<file path="config.mk">
export PLATFORM = asap7
export DESIGN_NAME = traffic_gen_mc
export DESIGN_NICKNAME = d
export VERILOG_FILES = /design/src/rtl/traffic_gen_pkg.sv /design/src/rtl/tgen_chan_seq.sv /design/src/rtl/traffic_gen_mc.sv
export SDC_FILE = /design/constraint.sdc
export NUM_CORES = 1
export LEC_CHECK = 0
export ABC_AREA = 1
export CAP_MARGIN = 20
export CORE_UTILIZATION = 40
export CORNER = BC
export CTS_CLUSTER_SIZE = 24
export DETAILED_ROUTE_END_ITERATION = 10
export DONT_BUFFER_PORTS = 1
export GPL_ROUTABILITY_DRIVEN = 0
export PLACE_DENSITY = 0.55
export SLEW_MARGIN = 20
export SYNTH_ARGS = -nofsm -noshare
export SYNTH_HDL_FRONTEND = slang
export SYNTH_SLANG_ARGS = --single-unit
</file>
<file path="constraint.sdc">
# times in ps, capacitances in fF
create_clock -name clk -period 260 [get_ports clk]
set_input_delay 13 -clock clk [delete_from_list [all_inputs] [get_ports clk]]
set_output_delay 13 -clock clk [all_outputs]
set_load 2 [all_outputs]
</file>
<file path="src/rtl/traffic_gen_pkg.sv">
// Shared types and LFSR helpers for the traffic_gen_mc stream generator.
package traffic_gen_pkg;

  typedef enum logic [1:0] {
    MODE_INC   = 2'd0,
    MODE_CONST = 2'd1,
    MODE_LFSR  = 2'd2,
    MODE_WALK  = 2'd3
  } mode_e;

  typedef enum logic [1:0] {
    ST_IDLE = 2'd0,
    ST_SEND = 2'd1,
    ST_GAP  = 2'd2
  } state_e;

  function automatic logic [63:0] lfsr_taps(input int dw);
    case (dw)
      8:       return 64'hB8;
      16:      return 64'hB400;
      32:      return 64'h8020_0003;
      default: return 64'hD800_0000_0000_0000;
    endcase
  endfunction

  // Right-shifting Galois step; callers keep v within dw bits so the result does too.
  function automatic logic [63:0] lfsr_step(input logic [63:0] v, input int dw);
    return v[0] ? ((v >> 1) ^ lfsr_taps(dw)) : (v >> 1);
  endfunction

endpackage

</file>
<file path="src/rtl/tgen_chan_seq.sv">
// One channel's payload register: loads its start value on init, steps on adv.
module tgen_chan_seq
  import traffic_gen_pkg::*;
#(
  parameter int DW = 32,
  parameter int CH = 0
) (
  input  logic          clk,
  input  logic          rst,
  input  logic          init,
  input  logic          adv,
  input  mode_e         mode,
  input  logic [DW-1:0] seed,
  output logic [DW-1:0] data
);

  logic [DW-1:0] data_q, data_d, init_val;

  always_comb begin
    init_val = seed + DW'(CH);
    case (mode)
      MODE_LFSR: begin
        init_val = seed ^ DW'(CH);
        // an all-zero state would lock the LFSR
        if (init_val == '0) init_val = '1;
      end
      MODE_WALK: init_val = DW'(1) << (CH % DW);
      default: ;
    endcase

    data_d = data_q;
    if (init) begin
      data_d = init_val;
    end else if (adv) begin
      case (mode)
        MODE_INC:  data_d = data_q + DW'(1);
        MODE_LFSR: data_d = DW'(lfsr_step(64'(data_q), DW));
        MODE_WALK: data_d = {data_q[DW-2:0], data_q[DW-1]};
        default: ;
      endcase
    end
  end

  always_ff @(posedge clk) begin
    if (rst) data_q <= '0;
    else     data_q <= data_d;
  end

  assign data = data_q;

endmodule

</file>
<file path="src/rtl/traffic_gen_mc.sv">
// Multi-channel round-robin stream traffic generator.
// Optional TGEN_STALL_STATS_EN adds a saturating stall_cnt output.
//
// state | meaning
// IDLE  | no run; waits for start (blocked during the done cycle)
// SEND  | down_valid high, holds the beat until accepted
// GAP   | idle for cfg_gap cycles between beats
module traffic_gen_mc
  import traffic_gen_pkg::*;
#(
  parameter  int DW    = 32,
  parameter  int NCH   = 4,
  parameter  int CNT_W = 16,
  localparam int CW    = (NCH > 1) ? $clog2(NCH) : 1
) (
  input  logic             clk,
  input  logic             rst,
  input  logic             start,
  input  logic             abort,
  input  logic [1:0]       cfg_mode,
  input  logic [CNT_W-1:0] cfg_len,
  input  logic [CNT_W-1:0] cfg_gap,
  input  logic [DW-1:0]    cfg_seed,
  output logic             busy,
  output logic             done,
  output logic             down_valid,
  input  logic             down_ready,
  output logic [DW-1:0]    down_data,
  output logic [CW-1:0]    down_chan,
  output logic             down_last
`ifdef TGEN_STALL_STATS_EN
  ,
  output logic [CNT_W-1:0] stall_cnt
`endif
);

  state_e           state_q, state_d;
  mode_e            mode_q, mode_d, mode_sel;
  logic [CNT_W-1:0] len_q, len_d, gap_q, gap_d;
  logic [CNT_W-1:0] beat_cnt_q, beat_cnt_d, gap_cnt_q, gap_cnt_d;
  logic [CW-1:0]    chan_q, chan_d;
  logic             done_q, done_d, abort_q, abort_d;
  logic             start_acc, xfer, last_beat;
  logic [DW-1:0]    chan_data [NCH];

  assign start_acc = (state_q == ST_IDLE) && !done_q && start;
  assign xfer      = (state_q == ST_SEND) && down_ready;
  assign last_beat = (len_q != '0) && (beat_cnt_q == len_q - CNT_W'(1));
  assign mode_sel  = start_acc ? mode_e'(cfg_mode) : mode_q;

  always_comb begin
    state_d    = state_q;
    mode_d     = mode_q;
    len_d      = len_q;
    gap_d      = gap_q;
    beat_cnt_d = beat_cnt_q;
    gap_cnt_d  = gap_cnt_q;
    chan_d     = chan_q;
    abort_d    = abort_q;
    done_d     = 1'b0;
    case (state_q)
      ST_IDLE: begin
        abort_d = 1'b0;
        if (start_acc) begin
          mode_d     = mode_e'(cfg_mode);
          len_d      = cfg_len;
          gap_d      = cfg_gap;
          beat_cnt_d = '0;
          chan_d     = '0;
          state_d    = ST_SEND;
        end
      end
      ST_SEND: begin
        // abort is remembered so the pending beat still completes
        if (abort) abort_d = 1'b1;
        if (xfer) begin
          beat_cnt_d = beat_cnt_q + CNT_W'(1);
          chan_d     = (chan_q == CW'(NCH - 1)) ? '0 : chan_q + CW'(1);
          if (last_beat || abort || abort_q) begin
            state_d = ST_IDLE;
            done_d  = 1'b1;
          end else if (gap_q != '0) begin
            state_d   = ST_GAP;
            gap_cnt_d = '0;
          end
        end
      end
      ST_GAP: begin
        gap_cnt_d = gap_cnt_q + CNT_W'(1);
        if (abort) begin
          state_d = ST_IDLE;
          done_d  = 1'b1;
        end else if (gap_cnt_q == gap_q - CNT_W'(1)) begin
          state_d = ST_SEND;
        end
      end
      default: state_d = ST_IDLE;
    endcase
  end

  always_ff @(posedge clk) begin
    if (rst) begin
      state_q    <= ST_IDLE;
      mode_q     <= MODE_INC;
      len_q      <= '0;
      gap_q      <= '0;
      beat_cnt_q <= '0;
      gap_cnt_q  <= '0;
      chan_q     <= '0;
      done_q     <= 1'b0;
      abort_q    <= 1'b0;
    end else begin
      state_q    <= state_d;
      mode_q     <= mode_d;
      len_q      <= len_d;
      gap_q      <= gap_d;
      beat_cnt_q <= beat_cnt_d;
      gap_cnt_q  <= gap_cnt_d;
      chan_q     <= chan_d;
      done_q     <= done_d;
      abort_q    <= abort_d;
    end
  end

  for (genvar c = 0; c < NCH; c++) begin : g_chan
    tgen_chan_seq #(.DW(DW), .CH(c)) u_seq (
      .clk  (clk),
      .rst  (rst),
      .init (start_acc),
      .adv  (xfer && (chan_q == CW'(c))),
      .mode (mode_sel),
      .seed (cfg_seed),
      .data (chan_data[c])
    );
  end

  // busy covers the done cycle so a start arriving with done is dropped
  assign busy       = (state_q != ST_IDLE) || done_q;
  assign done       = done_q;
  assign down_valid = (state_q == ST_SEND);
  assign down_data  = chan_data[chan_q];
  assign down_chan  = chan_q;
  assign down_last  = (state_q == ST_SEND) && last_beat;

`ifdef TGEN_STALL_STATS_EN
  logic [CNT_W-1:0] stall_q;

  always_ff @(posedge clk) begin
    if (rst || start_acc)
      stall_q <= '0;
    else if ((state_q == ST_SEND) && !down_ready && (stall_q != '1))
      stall_q <= stall_q + CNT_W'(1);
  end

  assign stall_cnt = stall_q;
`endif

endmodule

</file>
# After elaboration in Yosys (flattened, before gate mapping)
# Cells that the tools add are included.
[totals] regBits=200 inputBits=71 out_inout_bits=38 word_cells=141
[op_classes] add_sub_neg=12 magnitude_cmp=1 eq_ne=16 mux=52 n_bitwise=8 reduce_logical=39
[op_table] op="32-bit 2-to-1 mux" count=18
[op_table] op="32-bit case mux with 3 select lines" count=4
[op_table] op="32-bit case mux with 2 select lines" count=4
[op_table] op="32-bit by 1-bit adder with 32-bit output, second input constant" count=5
[op_table] op="32-bit zero test" count=4
[op_table] op="16-bit 2-to-1 mux" count=5
[op_table] op="32-bit by 2-bit adder with 32-bit output, second input constant" count=2
[op_table] op="32-bit binary-select mux with 2-bit select" count=1
[op_table] op="16-bit case mux with 2 select lines" count=2
[op_table] op="16-bit by 1-bit adder with 16-bit output, second input constant" count=2
[op_table] op="16-bit equality test" count=2
[op_table] op="16-bit nonzero test" count=2
[op_table] op="16-bit by 1-bit subtractor with 16-bit output, second input constant" count=2
[op_table] op="2-bit 2-to-1 mux" count=10
[op_table] op="3-bit NOT with 4-bit output" count=4
[op_table] op="2-bit nonzero test" count=7
[op_table] op="2-bit AND reduction" count=6
[op_table] op="2-bit equality test, second input constant" count=5
[op_table] op="1-bit logical AND" count=9
[op_table] op="4-bit AND reduction" count=2
[op_table] op="2-bit zero test" count=3
[op_table] op="2-bit by 1-bit inequality test with 1-bit output, second input constant" count=3
[op_table] op="2-bit case mux with 3 select lines" count=1
[op_table] op="2-bit by 1-bit equality test with 1-bit output, second input constant" count=2
[op_table] op="15 further kinds" count=23

# Logic depth before layout (Yosys ltp)
# Gate-level depths: netlist of run 1.
[logic_depth] depth_word=8 depth_mapped=15 ltp_nobuf=15

# Hierarchy
# Synthesis of run 1 repeated with hierarchy kept, for this count alone.
[unflattened] hier_cells=3351 hier_area_um2=366.993
[modules_own_cells] module="traffic_gen_mc" n_inst=1 cells_each=689 area_each_um2=82.275 seq_area_each_um2=20.995
[modules_own_cells] module="tgen_chan_seq at g_chan[1].u_seq" n_inst=1 cells_each=711 area_each_um2=76.530 seq_area_each_um2=9.331
[modules_own_cells] module="tgen_chan_seq at g_chan[2].u_seq" n_inst=1 cells_each=713 area_each_um2=76.268 seq_area_each_um2=9.331
[modules_own_cells] module="tgen_chan_seq at g_chan[3].u_seq" n_inst=1 cells_each=716 area_each_um2=75.291 seq_area_each_um2=9.331
[modules_own_cells] module="tgen_chan_seq at g_chan[0].u_seq" n_inst=1 cells_each=522 area_each_um2=56.629 seq_area_each_um2=9.331

# Least setup slack after synthesis of run 1
# OpenSTA, ideal clock, no wires.
[synth_path] path_type="reg-to-reg" from="register state_q[0]" to="register g_chan[0].u_seq.data_q[11]" setup_time_ps=15.1 arrival_time_ps=275.0 t_required_ps=244.9 path_slack_ps=-30.1 path_stages_with_launch=13 n_path_buf=1 period_less_slack_ps=290.1 cell_sequence="DFFHQNx1 AND3x4 NAND2x2 NAND2x1 NAND2x2 INVx4 NAND2x2 NAND2x2 INVx3 BUFx3 OA21x2 OA21x2 OA21x2"
[synth_between] elab_chain_len=8 word_cells_on_any_way=17 cone_classes="3 x eq/ne; 5 x mux; 9 x reduce/logical"
[synth_rtl] item="start, declared" line_no="traffic_gen_mc.sv:37" text="state_e state_q, state_d;"
[synth_rtl] item="start signal, assigned" line_no="traffic_gen_mc.sv:113" text="state_q <= state_d;"
[synth_rtl] item="2-bit zero test" line_no="traffic_gen_mc.sv:46" text="assign start_acc = (state_q == ST_IDLE) && !done_q && start;"
[synth_rtl] item="1-bit logical AND (2 in a row)" line_no="traffic_gen_mc.sv:46"
[synth_rtl] item="2-bit 2-to-1 mux"
[synth_rtl] item="2-bit equality test or 2-bit zero test (tied branches)" line_no="tgen_chan_seq.sv:21, tgen_chan_seq.sv:35"
[synth_rtl] item="32-bit case mux with 3 select lines" line_no="tgen_chan_seq.sv:35" text="case (mode)"
[synth_rtl] item="32-bit 2-to-1 mux" line_no="tgen_chan_seq.sv:34" text="end else if (adv) begin"
[synth_rtl] item="32-bit 2-to-1 mux" line_no="tgen_chan_seq.sv:32" text="if (init) begin"
[synth_rtl] item="end signal, assigned" line_no="tgen_chan_seq.sv:46" text="else data_q <= data_d;"
[synth_rtl] item="end, declared" line_no="tgen_chan_seq.sv:17" text="logic [DW-1:0] data_q, data_d, init_val;"
# Parallel ways exist; a longest one is shown, timed or not. The select of a mux whose other input is x is not followed.
# A chain may end at the register's enable or synchronous reset.

# Worst setup path after layout of run 1
[layout_path] from="register len_q[0]" to="output down_last"
[layout_between] elab_chain_len=4 word_cells_on_any_way=5 cone_classes="1 x add/sub; 1 x eq/ne; 3 x reduce/logical"
[layout_rtl] item="start, declared" line_no="traffic_gen_mc.sv:39" text="logic [CNT_W-1:0] len_q, len_d, gap_q, gap_d;"
[layout_rtl] item="start signal, assigned" line_no="traffic_gen_mc.sv:115" text="len_q <= len_d;"
[layout_rtl] item="16-bit by 1-bit subtractor with 16-bit output" line_no="traffic_gen_mc.sv:48" text="assign last_beat = (len_q != '0) && (beat_cnt_q == len_q - CNT_W'(1));"
[layout_rtl] item="16-bit equality test" line_no="traffic_gen_mc.sv:48"
[layout_rtl] item="1-bit logical AND (*)" line_no="traffic_gen_mc.sv:48"
[layout_rtl] item="1-bit logical AND (*)" line_no="traffic_gen_mc.sv:143" text="assign down_last = (state_q == ST_SEND) && last_beat;"
[layout_rtl] item="end, declared" line_no="traffic_gen_mc.sv:30" text="output logic down_last"
# Mark *: on every way between the ends. The rest lies on a longest branch, timed or not.

==> results of run 1 <==
## placed cells by master, fill, tap and decap left out, types with 19 or more instances in the layout
cell type / Yosys / routed
BUFx6f: 3 / 116
INVx1: 301 / 287
AO22x1: 62 / 23
BUFx2: 150 / 242
AND2x2: 108 / 91
BUFx12f: 0 / 34
NOR2x1: 265 / 236
OA21x2: 204 / 204
NAND2x2: 11 / 28
OR4x1: 20 / 20
OAI21x1: 115 / 115
AOI21x1: 202 / 202
AO32x1: 20 / 20
NAND2x1: 323 / 307
AO21x1: 193 / 191
BUFx3: 22 / 222
AND3x1: 147 / 144
AO22x2: 0 / 39
OA211x2: 26 / 26
AOI221x1: 25 / 25
DFFHQNx1: 200 / 192
NOR2x2: 6 / 36
AND4x1: 19 / 19
AO221x1: 113 / 113
XOR2x2: 86 / 86
## repair_timing
action,CTS,global route
pin swaps,161,116
setup buffers,57,42
hold buffers,238,1
gates cloned,30,3
setup endpoints to repair,154,172
endpoints found under the hold margin,177,4
## worst max-delay path: stages, from the launching register on
cell      delay [ps]
DFFHQNx2          46
NAND2x2           16
NOR2x2            14
BUFx6f            16
NAND2x2            9
XOR2x2            29
BUFx3             13
XOR2x2            19
NOR3x1            10
AND3x1            18
AND3x2            23
## worst max path at each step
| stage | startpoint | end |
|---|---|---|
| 3_3_place_gp | len_q[4]$_SDFFE_PP0P_ | gap_cnt_q[4]$_SDFFE_PP0P_ |
| 6_report | len_q[0]$_SDFFE_PP0P_ | down_last |
| 3_5_place_dp | state_q[0]$_SDFFE_PP0P_ | g_chan[0].u_seq.data[21]$_SDFFE_PP0P_ |
| 2_1_floorplan | state_q[0]$_SDFFE_PP0P_ | g_chan[2].u_seq.data[8]$_SDFFE_PP0P_ |
| 5_1_grt | len_q[0]$_SDFFE_PP0P_ | down_last |
| 4_1_cts | len_q[0]$_SDFFE_PP0P_ | down_last |
## flip-flops by register name (all words and copies together), names as in the netlist
signal and count:
gap_cnt_q 16, g_chan.u_seq.data 128, abort_q 1, gap_q 16
len_q 16, down_chan 2, beat_cnt_q 16, mode_q 2
done 1, state_q 2
## metal layers
layer | vias to the layer above | wire, um | global-route usage | share of wire
M7 | - | 0 | 0 | 0
M5 | 4 | 278 | 0.0278 | 0.026
M4 | 230 | 1490 | 0.0520 | 0.14
M1 | 10400 | - | - | -
M2 | 15600 | 3650 | 0.319 | 0.34
M6 | 0 | 5 | 0 | 0.00047
M3 | 2153 | 5250 | 0.300 | 0.49
## logic make-up (layout without fill, tap and decap cells)
group,count (synthesis),count (layout),share of synthesized area
AOI/OAI and AO/OA,986,986,0.375
xor gates and xnor gates,95,95,0.0501
buffers and inverters,486,971,0.0897
DFF,200,200,0.191
and+or+nand+nor,967,969,0.294
## power by group through the flow
| stage | Clock [mW] | Sequential [mW] | Combinational, mW |
|---|---|---|---|
| floorplan | 0 | 1.90 | 4.34 |
| CTS | 1.35 | 1.86 | 6.23 |
| global route | 1.38 | 1.87 | 6.74 |
| global placement | 0 | 1.89 | 5.37 |
| finish | 1.34 | 1.86 | 6.56 |
| detailed placement | 0 | 1.89 | 5.39 |
## area by class of cell
type | instances | share of cell area
multi-input cells | 2050 | 0.593
repair buffers | 629 | 0.172
flip-flops and latches | 200 | 0.155
inverters | 308 | 0.0372
well taps | 253 | 0.0195
clock buffers | 22 | 0.0175
clock inverters | 10 | 0.00524
repair inverters | 2 | 0.000617
==> flow_summary_export.csv, run 1 <==
group,metric,value,unit
run_status,status,"finished, violations left",
run_status,violations,"negative setup slack",
finish,num_antenna_cells,0,
yosys,synth_area_per_cell,0.111,sq um
pwr,clkPwrFrac,0.137,
clock_tree,cts_max_level,4,
global_route,globalRouteOverflowTotal,0,
place,hpwl,7550,um
yosys,yosysMostFrequentCell,"NAND2x1",
sta,slew_viol_final,0,
global_route,grt_max_degree,118,
clock_tree,path_clk_slew,14,ps
yosys,synth_top_area_share,0.191,
finish,area_delta_synth_final,24.1,%
hold_path,min_path_type,"input pin to flip-flop",
detailed_routing,vias,28400,
worst_setup_path,critPathCaptureType,"output pin",
finish,utilization,0.503,
pwr,p_seq_frac,0.190,
yosys,netlist.top_cell.by_area,"DFFHQNx1",
clock_tree,clk_latency,67,ps
detailed_routing,drcViolationCount,0,
hold_path,holdPathEnd,"g_chan[0].u_seq.data[20]$_SDFFE_PP0P_",
finish,final_cells,3474,
yosys,synthesis.instances,2734,
clock_tree,tritoncts,"done",
place,port_buffers,0,
finish,drive_gt1_frac,0.390,
global_route,track_usage,0.144,
worst_setup_path,rr_startpoint,"state_q[0]$_SDFFE_PP0P_",
pwr,ir_drop,8.23,mV
pwr,power,9.75,mW
sta,worstMarginPinSlew,164,ps
sta,fmax,3410,MHz
yosys,synth_commonest_cells,"NAND2x1 (323), INVx1 (301), NOR2x1 (265)",
detailed_routing,drtPass1Iterations,5,
sta,max-slew-margin-rel,0.486,
floorplan,fp.dieW,29.6,um
pwr,pwr-share-comb,0.673,
worst_setup_path,cp_max_fo,4,
place,pre_cts_ws,-15.7,ps
finish,multiInputGateArea,224,sq um
hold_path,hold_path_depth,5,
clock_tree,cts_buffers,17,
finish,fillCellCount,3897,
worst_setup_path,r2r_cells,15,
floorplan,core_area,751,sq um
finish,register_area,58.4,sq um
worst_setup_path,r2r_end,"g_chan[3].u_seq.data[21]$_SDFFE_PP0P_",
sta,hold_ws,3.49,ps
detailed_routing,via_per_inst,8.19,
clock_tree,clock_path_buffers,2,
pwr,net-switching-power,4.26,mW
floorplan,start_util,0.406,
clock_tree,clockRootBuffer,"BUFx8",
worst_setup_path,required,247,ps
yosys,ys_seq_area_frac,0.191,
finish,final_nets,3279,
yosys,syn_area,305,sq um
detailed_routing,antenna_left,0,
sta,setup_viol,140,
worst_setup_path,r2r_slack,-20,ps
sta,fin_tns_setup,-1589,ps
place,placedInstanceArea,327,sq um
run,max_cap_violations,0,
hold_path,min-delay-start,"cfg_seed[20]",
sta,period_minus_slack,293,ps
pwr,p_leak,254,nW
pwr,switching_share,0.437,
clock_tree,clock_sinks,200,
global_route,grt_pass1_vias,25100,
worst_setup_path,start_kind,"flip-flop",
detailed_routing,drt-total-wl,10700,um
floorplan,die_h,29.6,um
yosys,syn-num-nets,2805,
global_route,grt_first_pass_wirelength,15200,um
detailed_routing,first_iter_violations,655,
place,place_inst,3080,
sta,rsz0062_at_grt,"yes",
sta,hold_viol_final,0,
yosys,ys_ff_latch,200,
yosys,async_flop_share,0,
detailed_routing,wl_per_cell,3.07,um
finish,final_area,378,sq um
yosys,ys_types,47,
yosys,ys.flop_type,"DFFHQNx1",
sta,worst_slack,-33.4,ps
yosys,synth_area_leaders,"DFFHQNx1 (19%), NAND2x1 (9.3%), AOI21x1 (7.7%)",
yosys,ys.warnings.count,1,
pwr,p_int,5.49,mW
floorplan,rows,101,
sta,period_share,1.13,
floorplan,ios,109,
pwr,p_per_area,25800,nW/um^2
sta,clock_skew,7.36,ps
worst_setup_path,crit_type,"flip-flop to output pin",
floorplan,die_area,876,sq um
worst_setup_path,worstPathArrival,280,ps
Note: power is estimated with default switching activity, not from simulation.
==> run 2, diff against run 1 <==
Settings changed: PLACE_DENSITY 0.55 to 0.56.
==> run 2 against run 1 <==
The run still ends with negative setup slack unresolved. Routed wire length decreased by 0.18%. First-iteration DRC count increased by 24%. Sequential power about the same. Setup slack got worse by 1.7 ps. Sequential cell count unchanged. Critical path depth increased by 1. Maximum frequency decreased by 0.56%. Final cell count decreased by 0.49%. Clock-buffer cell count decreased by 2. Register-to-register slack got worse by 9 ps. Non-clock buffer count decreased by 16. Final area decreased by 0.23%. Largest cell class unchanged. Largest power group unchanged.
==> flow_summary_export.csv, run 2 (synthesized netlist as in run 1, its figures left out) <==
group,metric,value,unit
detailed_routing,wl_per_cell,3.08,um
sta,rsz0062_at_grt,"yes",
detailed_routing,drt-total-wl,10700,um
worst_setup_path,critPathCaptureType,"output pin",
floorplan,rows,101,
pwr,ir_drop,8.44,mV
global_route,globalRouteOverflowTotal,0,
sta,worstMarginPinSlew,128,ps
detailed_routing,drtPass1Iterations,7,
run,max_cap_violations,0,
worst_setup_path,cp_max_fo,4,
place,hpwl,7480,um
floorplan,ios,109,
finish,largest_reg_flops,128,
place,port_buffers,0,
finish,utilization,0.502,
worst_setup_path,crit_type,"flip-flop to output pin",
detailed_routing,vias,28700,
sta,hold_viol_final,0,
run_status,violations,"negative setup slack",
worst_setup_path,max_stage_delay,45,ps
worst_setup_path,start_kind,"flip-flop",
global_route,track_usage,0.143,
detailed_routing,via_per_inst,8.30,
sta,max-slew-margin-rel,0.601,
detailed_routing,first_iter_violations,814,
finish,fillCellCount,3886,
worst_setup_path,r2r_slack,-29,ps
finish,final_nets,3262,
worst_setup_path,required,247,ps
worst_setup_path,r2r_end,"gap_cnt_q[1]$_SDFFE_PP0P_",
finish,area_delta_synth_final,23.8,%
sta,fmax,3390,MHz
floorplan,die_area,876,sq um
worst_setup_path,slowest_stage,"DFFHQNx1",
global_route,grt_max_degree,119,
sta,slew_viol_final,0,
clock_tree,clock_sinks,200,
clock_tree,cts_buffers,17,
clock_tree,cts_max_level,4,
global_route,grt_pass1_vias,25100,
worst_setup_path,cp-endpoint,"down_last",
pwr,p_per_area,26000,nW/um^2
clock_tree,clock_path_buffers,2,
worst_setup_path,rr_startpoint,"len_q[1]$_SDFFE_PP0P_",
finish,num_antenna_cells,0,
floorplan,die_h,29.6,um
detailed_routing,wl_m4,1620,um
hold_path,min-delay-start,"cfg_seed[2]",
worst_setup_path,crit_path_start,"len_q[1]$_SDFFE_PP0P_",
finish,mostFrequentLayoutCells,"NAND2x1 (308), INVx1 (289), BUFx2 (239)",
floorplan,start_util,0.406,
finish,drive_gt1_frac,0.379,
pwr,p_leak,252,nW
sta,period_minus_slack,295,ps
sta,period_share,1.13,
worst_setup_path,worstPathArrival,282,ps
detailed_routing,wl_m2,3570,um
finish,final_area,377,sq um
detailed_routing,antenna_left,0,
detailed_routing,drcViolationCount,0,
place,placedInstanceArea,325,sq um
clock_tree,clk_latency,66,ps
sta,clock_skew,6.07,ps
floorplan,fp.dieW,29.6,um
clock_tree,clockRootBuffer,"BUFx8",
worst_setup_path,path_cells,"NAND2x2 > NOR2x2 > BUFx6f > NAND3x2 > INVx2 > NAND2x1 > BUFx3 > XOR2x2 > AND4x1 > AND3x1 > AND3x2",
global_route,grt_first_pass_wirelength,15200,um
detailed_routing,wl_m3,5210,um
clock_tree,tritoncts,"done",
hold_path,min_path_type,"input pin to flip-flop",
clock_tree,path_clk_slew,13,ps
sta,setup_viol,145,
floorplan,core_area,751,sq um
run_status,status,"finished, violations left",
finish,mostFrequentLayoutCell,"NAND2x1",
worst_setup_path,r2r_cells,15,
sta,worst_slack,-35.0,ps
## run 2: worst min-delay path by stage
stage                                            endpoint  depth (start not counted)
detailed placement                 gap_q[14]$_SDFFE_PP0P_                          1
global route        g_chan[1].u_seq.data[16]$_SDFFE_PP0P_                          5
finish               g_chan[1].u_seq.data[2]$_SDFFE_PP0P_                          5
global placement                    gap_q[1]$_SDFFE_PP0P_                          1
CTS                 g_chan[1].u_seq.data[16]$_SDFFE_PP0P_                          5
floorplan                          gap_q[11]$_SDFFE_PP0P_                          1
## run 2: critical path, delay by kind of cell, from the launching register on
kind	cells	cell delay [ps]
and+or+nand+nor	7	112
DFF	1	45
buffers and inverters	3	38
xor gates and xnor gates	1	22
## run 2: per-stage QoR
step | worst slack [ps] | std cells | power, mW | hold slack, ps | TNS (ps)
5_1_grt | -46.5 | 3457 | 10.0 | 1.18 | -3563
3_3_place_gp | -14.7 | 3063 | 7.20 | 24.2 | -710
4_1_cts | -42.4 | 3421 | 9.57 | 0.260 | -1694
3_5_place_dp | -18.1 | 3063 | 7.23 | 24.3 | -1142
2_1_floorplan | -20.4 | 2734 | 6.24 | 24.1 | -1871
6_report | -35.0 | 3457 | 9.81 | 5.79 | -2365
## run 2: area by class of cell
| cell class | count | area, sq um | area share |
|---|---|---|---|
| flip-flops and latches | 200 | 58.4 | 0.155 |
| inverters | 308 | 14.1 | 0.0375 |
| repair buffers | 613 | 63.8 | 0.169 |
| repair inverters | 1 | 0.117 | 0.000309 |
| multi-input cells | 2050 | 224 | 0.594 |
| clock inverters | 12 | 2.57 | 0.00680 |
| well taps | 253 | 7.38 | 0.0196 |
| clock buffers | 20 | 6.62 | 0.0175 |
## run 2: what timing repair did
action | CTS | global route
pin swaps | 125 | 94
gates cloned | 28 | 5
setup buffers | 62 | 39
setup endpoints to repair | 165 | 182
hold endpoints to repair | 177 | 19
hold buffers | 237 | 1
## run 2: per-layer routing
metal	part of all wire	GRT usage
M5	0.024	0.0252
M4	0.15	0.0560
M7	0	0
M3	0.49	0.295
M6	0.00038	0
M2	0.33	0.320
## run 2: where the power goes
part | switching (mW) | internal (mW)
sequential | 0.238 | 1.62
combinational | 3.43 | 3.11
clock | 0.608 | 0.792
total | 4.28 | 5.53
==> run 3, diff against run 2 <==
Settings changed: ABC_AREA 1 to default.
==> run 3 against run 2 <==
The flow finishes with violations (negative hold slack, negative setup slack). Via count grew 8.1%. First-iteration DRC count shrank 7.2%. Final area shrank 0.63%. Sequential share of layout area grew 0.091 points. Die area shrank 2.3%. Area after synthesis shrank 2.5%. Combinational power grew 30%. Clock power is essentially flat. Critical path type is now flip-flop to flip-flop. Largest cell class unchanged. Highest routed layer is now M7.
==> flow_summary_export.csv, run 3 <==
group,metric,value,unit
run_status,status,"finished, violations left",
run_status,violations,"negative hold slack, negative setup slack",
worst_setup_path,rr_startpoint,"state_q[0]$_SDFFE_PP0P_",
place,pre_cts_ws,-25.5,ps
clock_tree,clock_sinks,200,
finish,drive_gt1_frac,0.481,
detailed_routing,drt-total-wl,11900,um
clock_tree,path_clk_slew,14,ps
finish,area_delta_synth_final,26.2,%
sta,fmax,3490,MHz
floorplan,fp.dieW,29.2,um
worst_setup_path,cp_max_fo,8,
hold_path,hold_path_depth,1,
pwr,pwr-share-comb,0.710,
finish,mostFrequentLayoutCell,"BUFx3",
floorplan,ios,109,
yosys,async_flop_share,0,
sta,clock_skew,7.89,ps
yosys,ys_types,40,
pwr,ir_drop,14.8,mV
sta,rsz0062_at_grt,"yes",
worst_setup_path,max_stage_delay,38,ps
finish,fillCellCount,3836,
run,max_cap_violations,0,
worst_setup_path,r2r_slack,-27,ps
finish,final_area,375,sq um
yosys,syn-num-nets,2749,
worst_setup_path,r2r_cells,11,
yosys,synth_commonest_cells,"AO21x1 (295), BUFx2 (268), OA211x2 (217)",
global_route,grt_max_degree,89,
finish,largest_reg_flops,128,
floorplan,start_util,0.404,
pwr,net-switching-power,5.00,mW
yosys,ys.flop_type,"DFFHQNx1",
detailed_routing,wl_per_cell,3.41,um
worst_setup_path,start_kind,"flip-flop",
sta,slew_viol_final,0,
yosys,ys_seq_area_frac,0.196,
worst_setup_path,crit_type,"flip-flop to flip-flop",
worst_setup_path,critPathCaptureType,"flip-flop",
yosys,synthesis.instances,2678,
hold_path,holdPathEnd,"gap_cnt_q[11]$_SDFFE_PP0P_",
sta,worst_slack,-26.8,ps
sta,max-slew-margin-rel,0.401,
sta,period_minus_slack,287,ps
place,hpwl,8030,um
sta,fin_tns_setup,-2123,ps
worst_setup_path,slowest_stage,"AND4x2",
finish,num_antenna_cells,0,
yosys,yosys.area_share.simple,0.287,
yosys,syn_area,297,sq um
sta,period_share,1.10,
hold_path,min-delay-start,"rst",
detailed_routing,drcViolationCount,0,
sta,setup_viol,145,
sta,hold_viol_final,21,
clock_tree,cts_buffers,17,
yosys,synth_top_area_share,0.196,
pwr,p_int,7.03,mW
global_route,grt_busiest_layer,"M2",
place,port_buffers,0,
pwr,p_leak,274,nW
global_route,grt_first_pass_wirelength,16300,um
worst_setup_path,path_cells,"AND4x2 > BUFx6f > BUFx3 > NAND2x2 > AND4x2 > BUFx6f > AOI21x1 > OA211x2 > OR3x1 > AO21x1 > AOI21x1",
global_route,use_m3,0.327,
yosys,yosysMostFrequentCell,"AO21x1",
pwr,clkPwrFrac,0.118,
detailed_routing,vias,31000,
floorplan,die_area,856,sq um
pwr,p_seq_frac,0.173,
yosys,synth_area_per_cell,0.111,sq um
hold_path,min_path_type,"input pin to flip-flop",
place,placedInstanceArea,324,sq um
worst_setup_path,required,310,ps
worst_setup_path,r2r_end,"g_chan[3].u_seq.data[10]$_SDFFE_PP0P_",
clock_tree,cts_max_level,4,
finish,utilization,0.510,
clock_tree,clock_path_buffers,2,
clock_tree,clk_latency,68,ps
yosys,synth-xor-area-share,0.0590,
clock_tree,clockRootBuffer,"BUFx8",
clock_tree,tritoncts,"done",
yosys,synth_area_leaders,"DFFHQNx1 (20%), AO21x1 (8.7%), OA211x2 (8.5%)",
global_route,grt_pass1_vias,26200,
finish,final_nets,3294,
floorplan,core_area,735,sq um
yosys,ys.warnings.count,1,
floorplan,rows,100,
detailed_routing,via_per_inst,8.90,
yosys,netlist.top_cell.by_area,"DFFHQNx1",
yosys,synth-adder-area-share,0.000442,
worst_setup_path,worstPathArrival,336,ps
pwr,p_per_area,32100,nW/um^2
pwr,switching_share,0.416,
sta,hold_ws,-55.8,ps
yosys,synth_compound_area_frac,0.360,
floorplan,die_h,29.2,um
global_route,grt_util_m4,0.0513,
detailed_routing,antenna_left,0,
sta,worstMarginPinSlew,192,ps
yosys,ys_ff_latch,200,
finish,mostFrequentLayoutCells,"BUFx3 (370), AO21x1 (291), BUFx2 (284)",
global_route,globalRouteOverflowTotal,0,
global_route,track_usage,0.157,
global_route,grt_use_m2,0.340,
detailed_routing,first_iter_violations,755,
yosys,synth_comb_area_leader,"compound AO/OA/AOI/OAI gates",
detailed_routing,drtPass1Iterations,4,
## run 3: cell count changes in the layout (fill, tap and decap cells not counted), sizes merged, moves of 64 or more
cell	delta
INV	-139
OA211	+191
AOI21	-118
AO21	+101
XNOR2	+64
OR3	+198
AO221	-72
BUF	+192
NAND2	-154
NOR2	-158
## run 3: what timing repair did
action	4_1_cts	5_1_grt
hold buffers	266	15
endpoints found under the setup margin	163	167
resized for setup	118	81
setup buffers	52	47
gates cloned	13	11
pin swaps	84	77
endpoints found under the hold margin	183	48
## run 3: layout make-up
class	instances	area, sq um	area share
Clock buffer	18	5.74	0.0153
Clock inverter	14	4.88	0.0130
Inverter	176	7.77	0.0207
Multi-Input combinational cell	2021	213	0.567
Sequential cell	200	58.4	0.156
Tap cell	251	7.32	0.0195
Timing Repair Buffer	807	78.1	0.208
## run 3: power by group through the flow
stage          logic [mW]  registers [mW]  clock network, mW
2_1_floorplan        5.65            2.13                  0
3_3_place_gp         7.28            2.11                  0
3_5_place_dp         7.31            2.11                  0
4_1_cts              8.04            2.07               1.42
5_1_grt              8.71            2.09               1.46
6_report             8.53            2.08               1.42
## run 3: how the worst max path moves through the flow
stage,startpoint,end,slack [ps],cells after the start
after floorplan,g_chan[0].u_seq.data[0]$_SDFFE_PP0P_,g_chan[0].u_seq.data[31]$_SDFFE_PP0P_,-37,11
after global placement,g_chan[0].u_seq.data[1]$_SDFFE_PP0P_,g_chan[0].u_seq.data[22]$_SDFFE_PP0P_,-26,9
after detailed placement,g_chan[0].u_seq.data[1]$_SDFFE_PP0P_,g_chan[0].u_seq.data[22]$_SDFFE_PP0P_,-25,9
after CTS,state_q[0]$_SDFFE_PP0P_,g_chan[2].u_seq.data[5]$_SDFFE_PP0P_,-22,11
after global routing,state_q[1]$_SDFFE_PP0P_,g_chan[3].u_seq.data[10]$_SDFFE_PP0P_,-32,10
final,state_q[0]$_SDFFE_PP0P_,g_chan[3].u_seq.data[10]$_SDFFE_PP0P_,-27,11
## run 3: per-layer routing
layer  wire, um  vias to the layer above
M7           18                        -
M6            1                        4
M5          455                        8
M4         1820                      343
M3         5830                     3026
M2         3770                    16800
M1            -                    10800
## run 3: worst max-delay path, delay by kind of cell (launching register included)
family,cells,cell delay [ps]
AND/OR/NAND/NOR,4,99
AO/OA/AOI/OAI,4,70
flip-flops,1,38
buffers and inverters,3,53
## run 3: logic make-up after synthesis
group,Yosys count
simple gates,931
flops,200
fa+ha+maj,1
xor+xnor,109
compound gates,977
buf+inv,460
## run 3: through the flow
stage | total power, mW | cells
finish | 12.0 | 3487
floorplan | 7.78 | 2678
CTS | 11.5 | 3417
detailed placement | 9.42 | 3055
global placement | 9.39 | 3055
global route | 12.3 | 3487
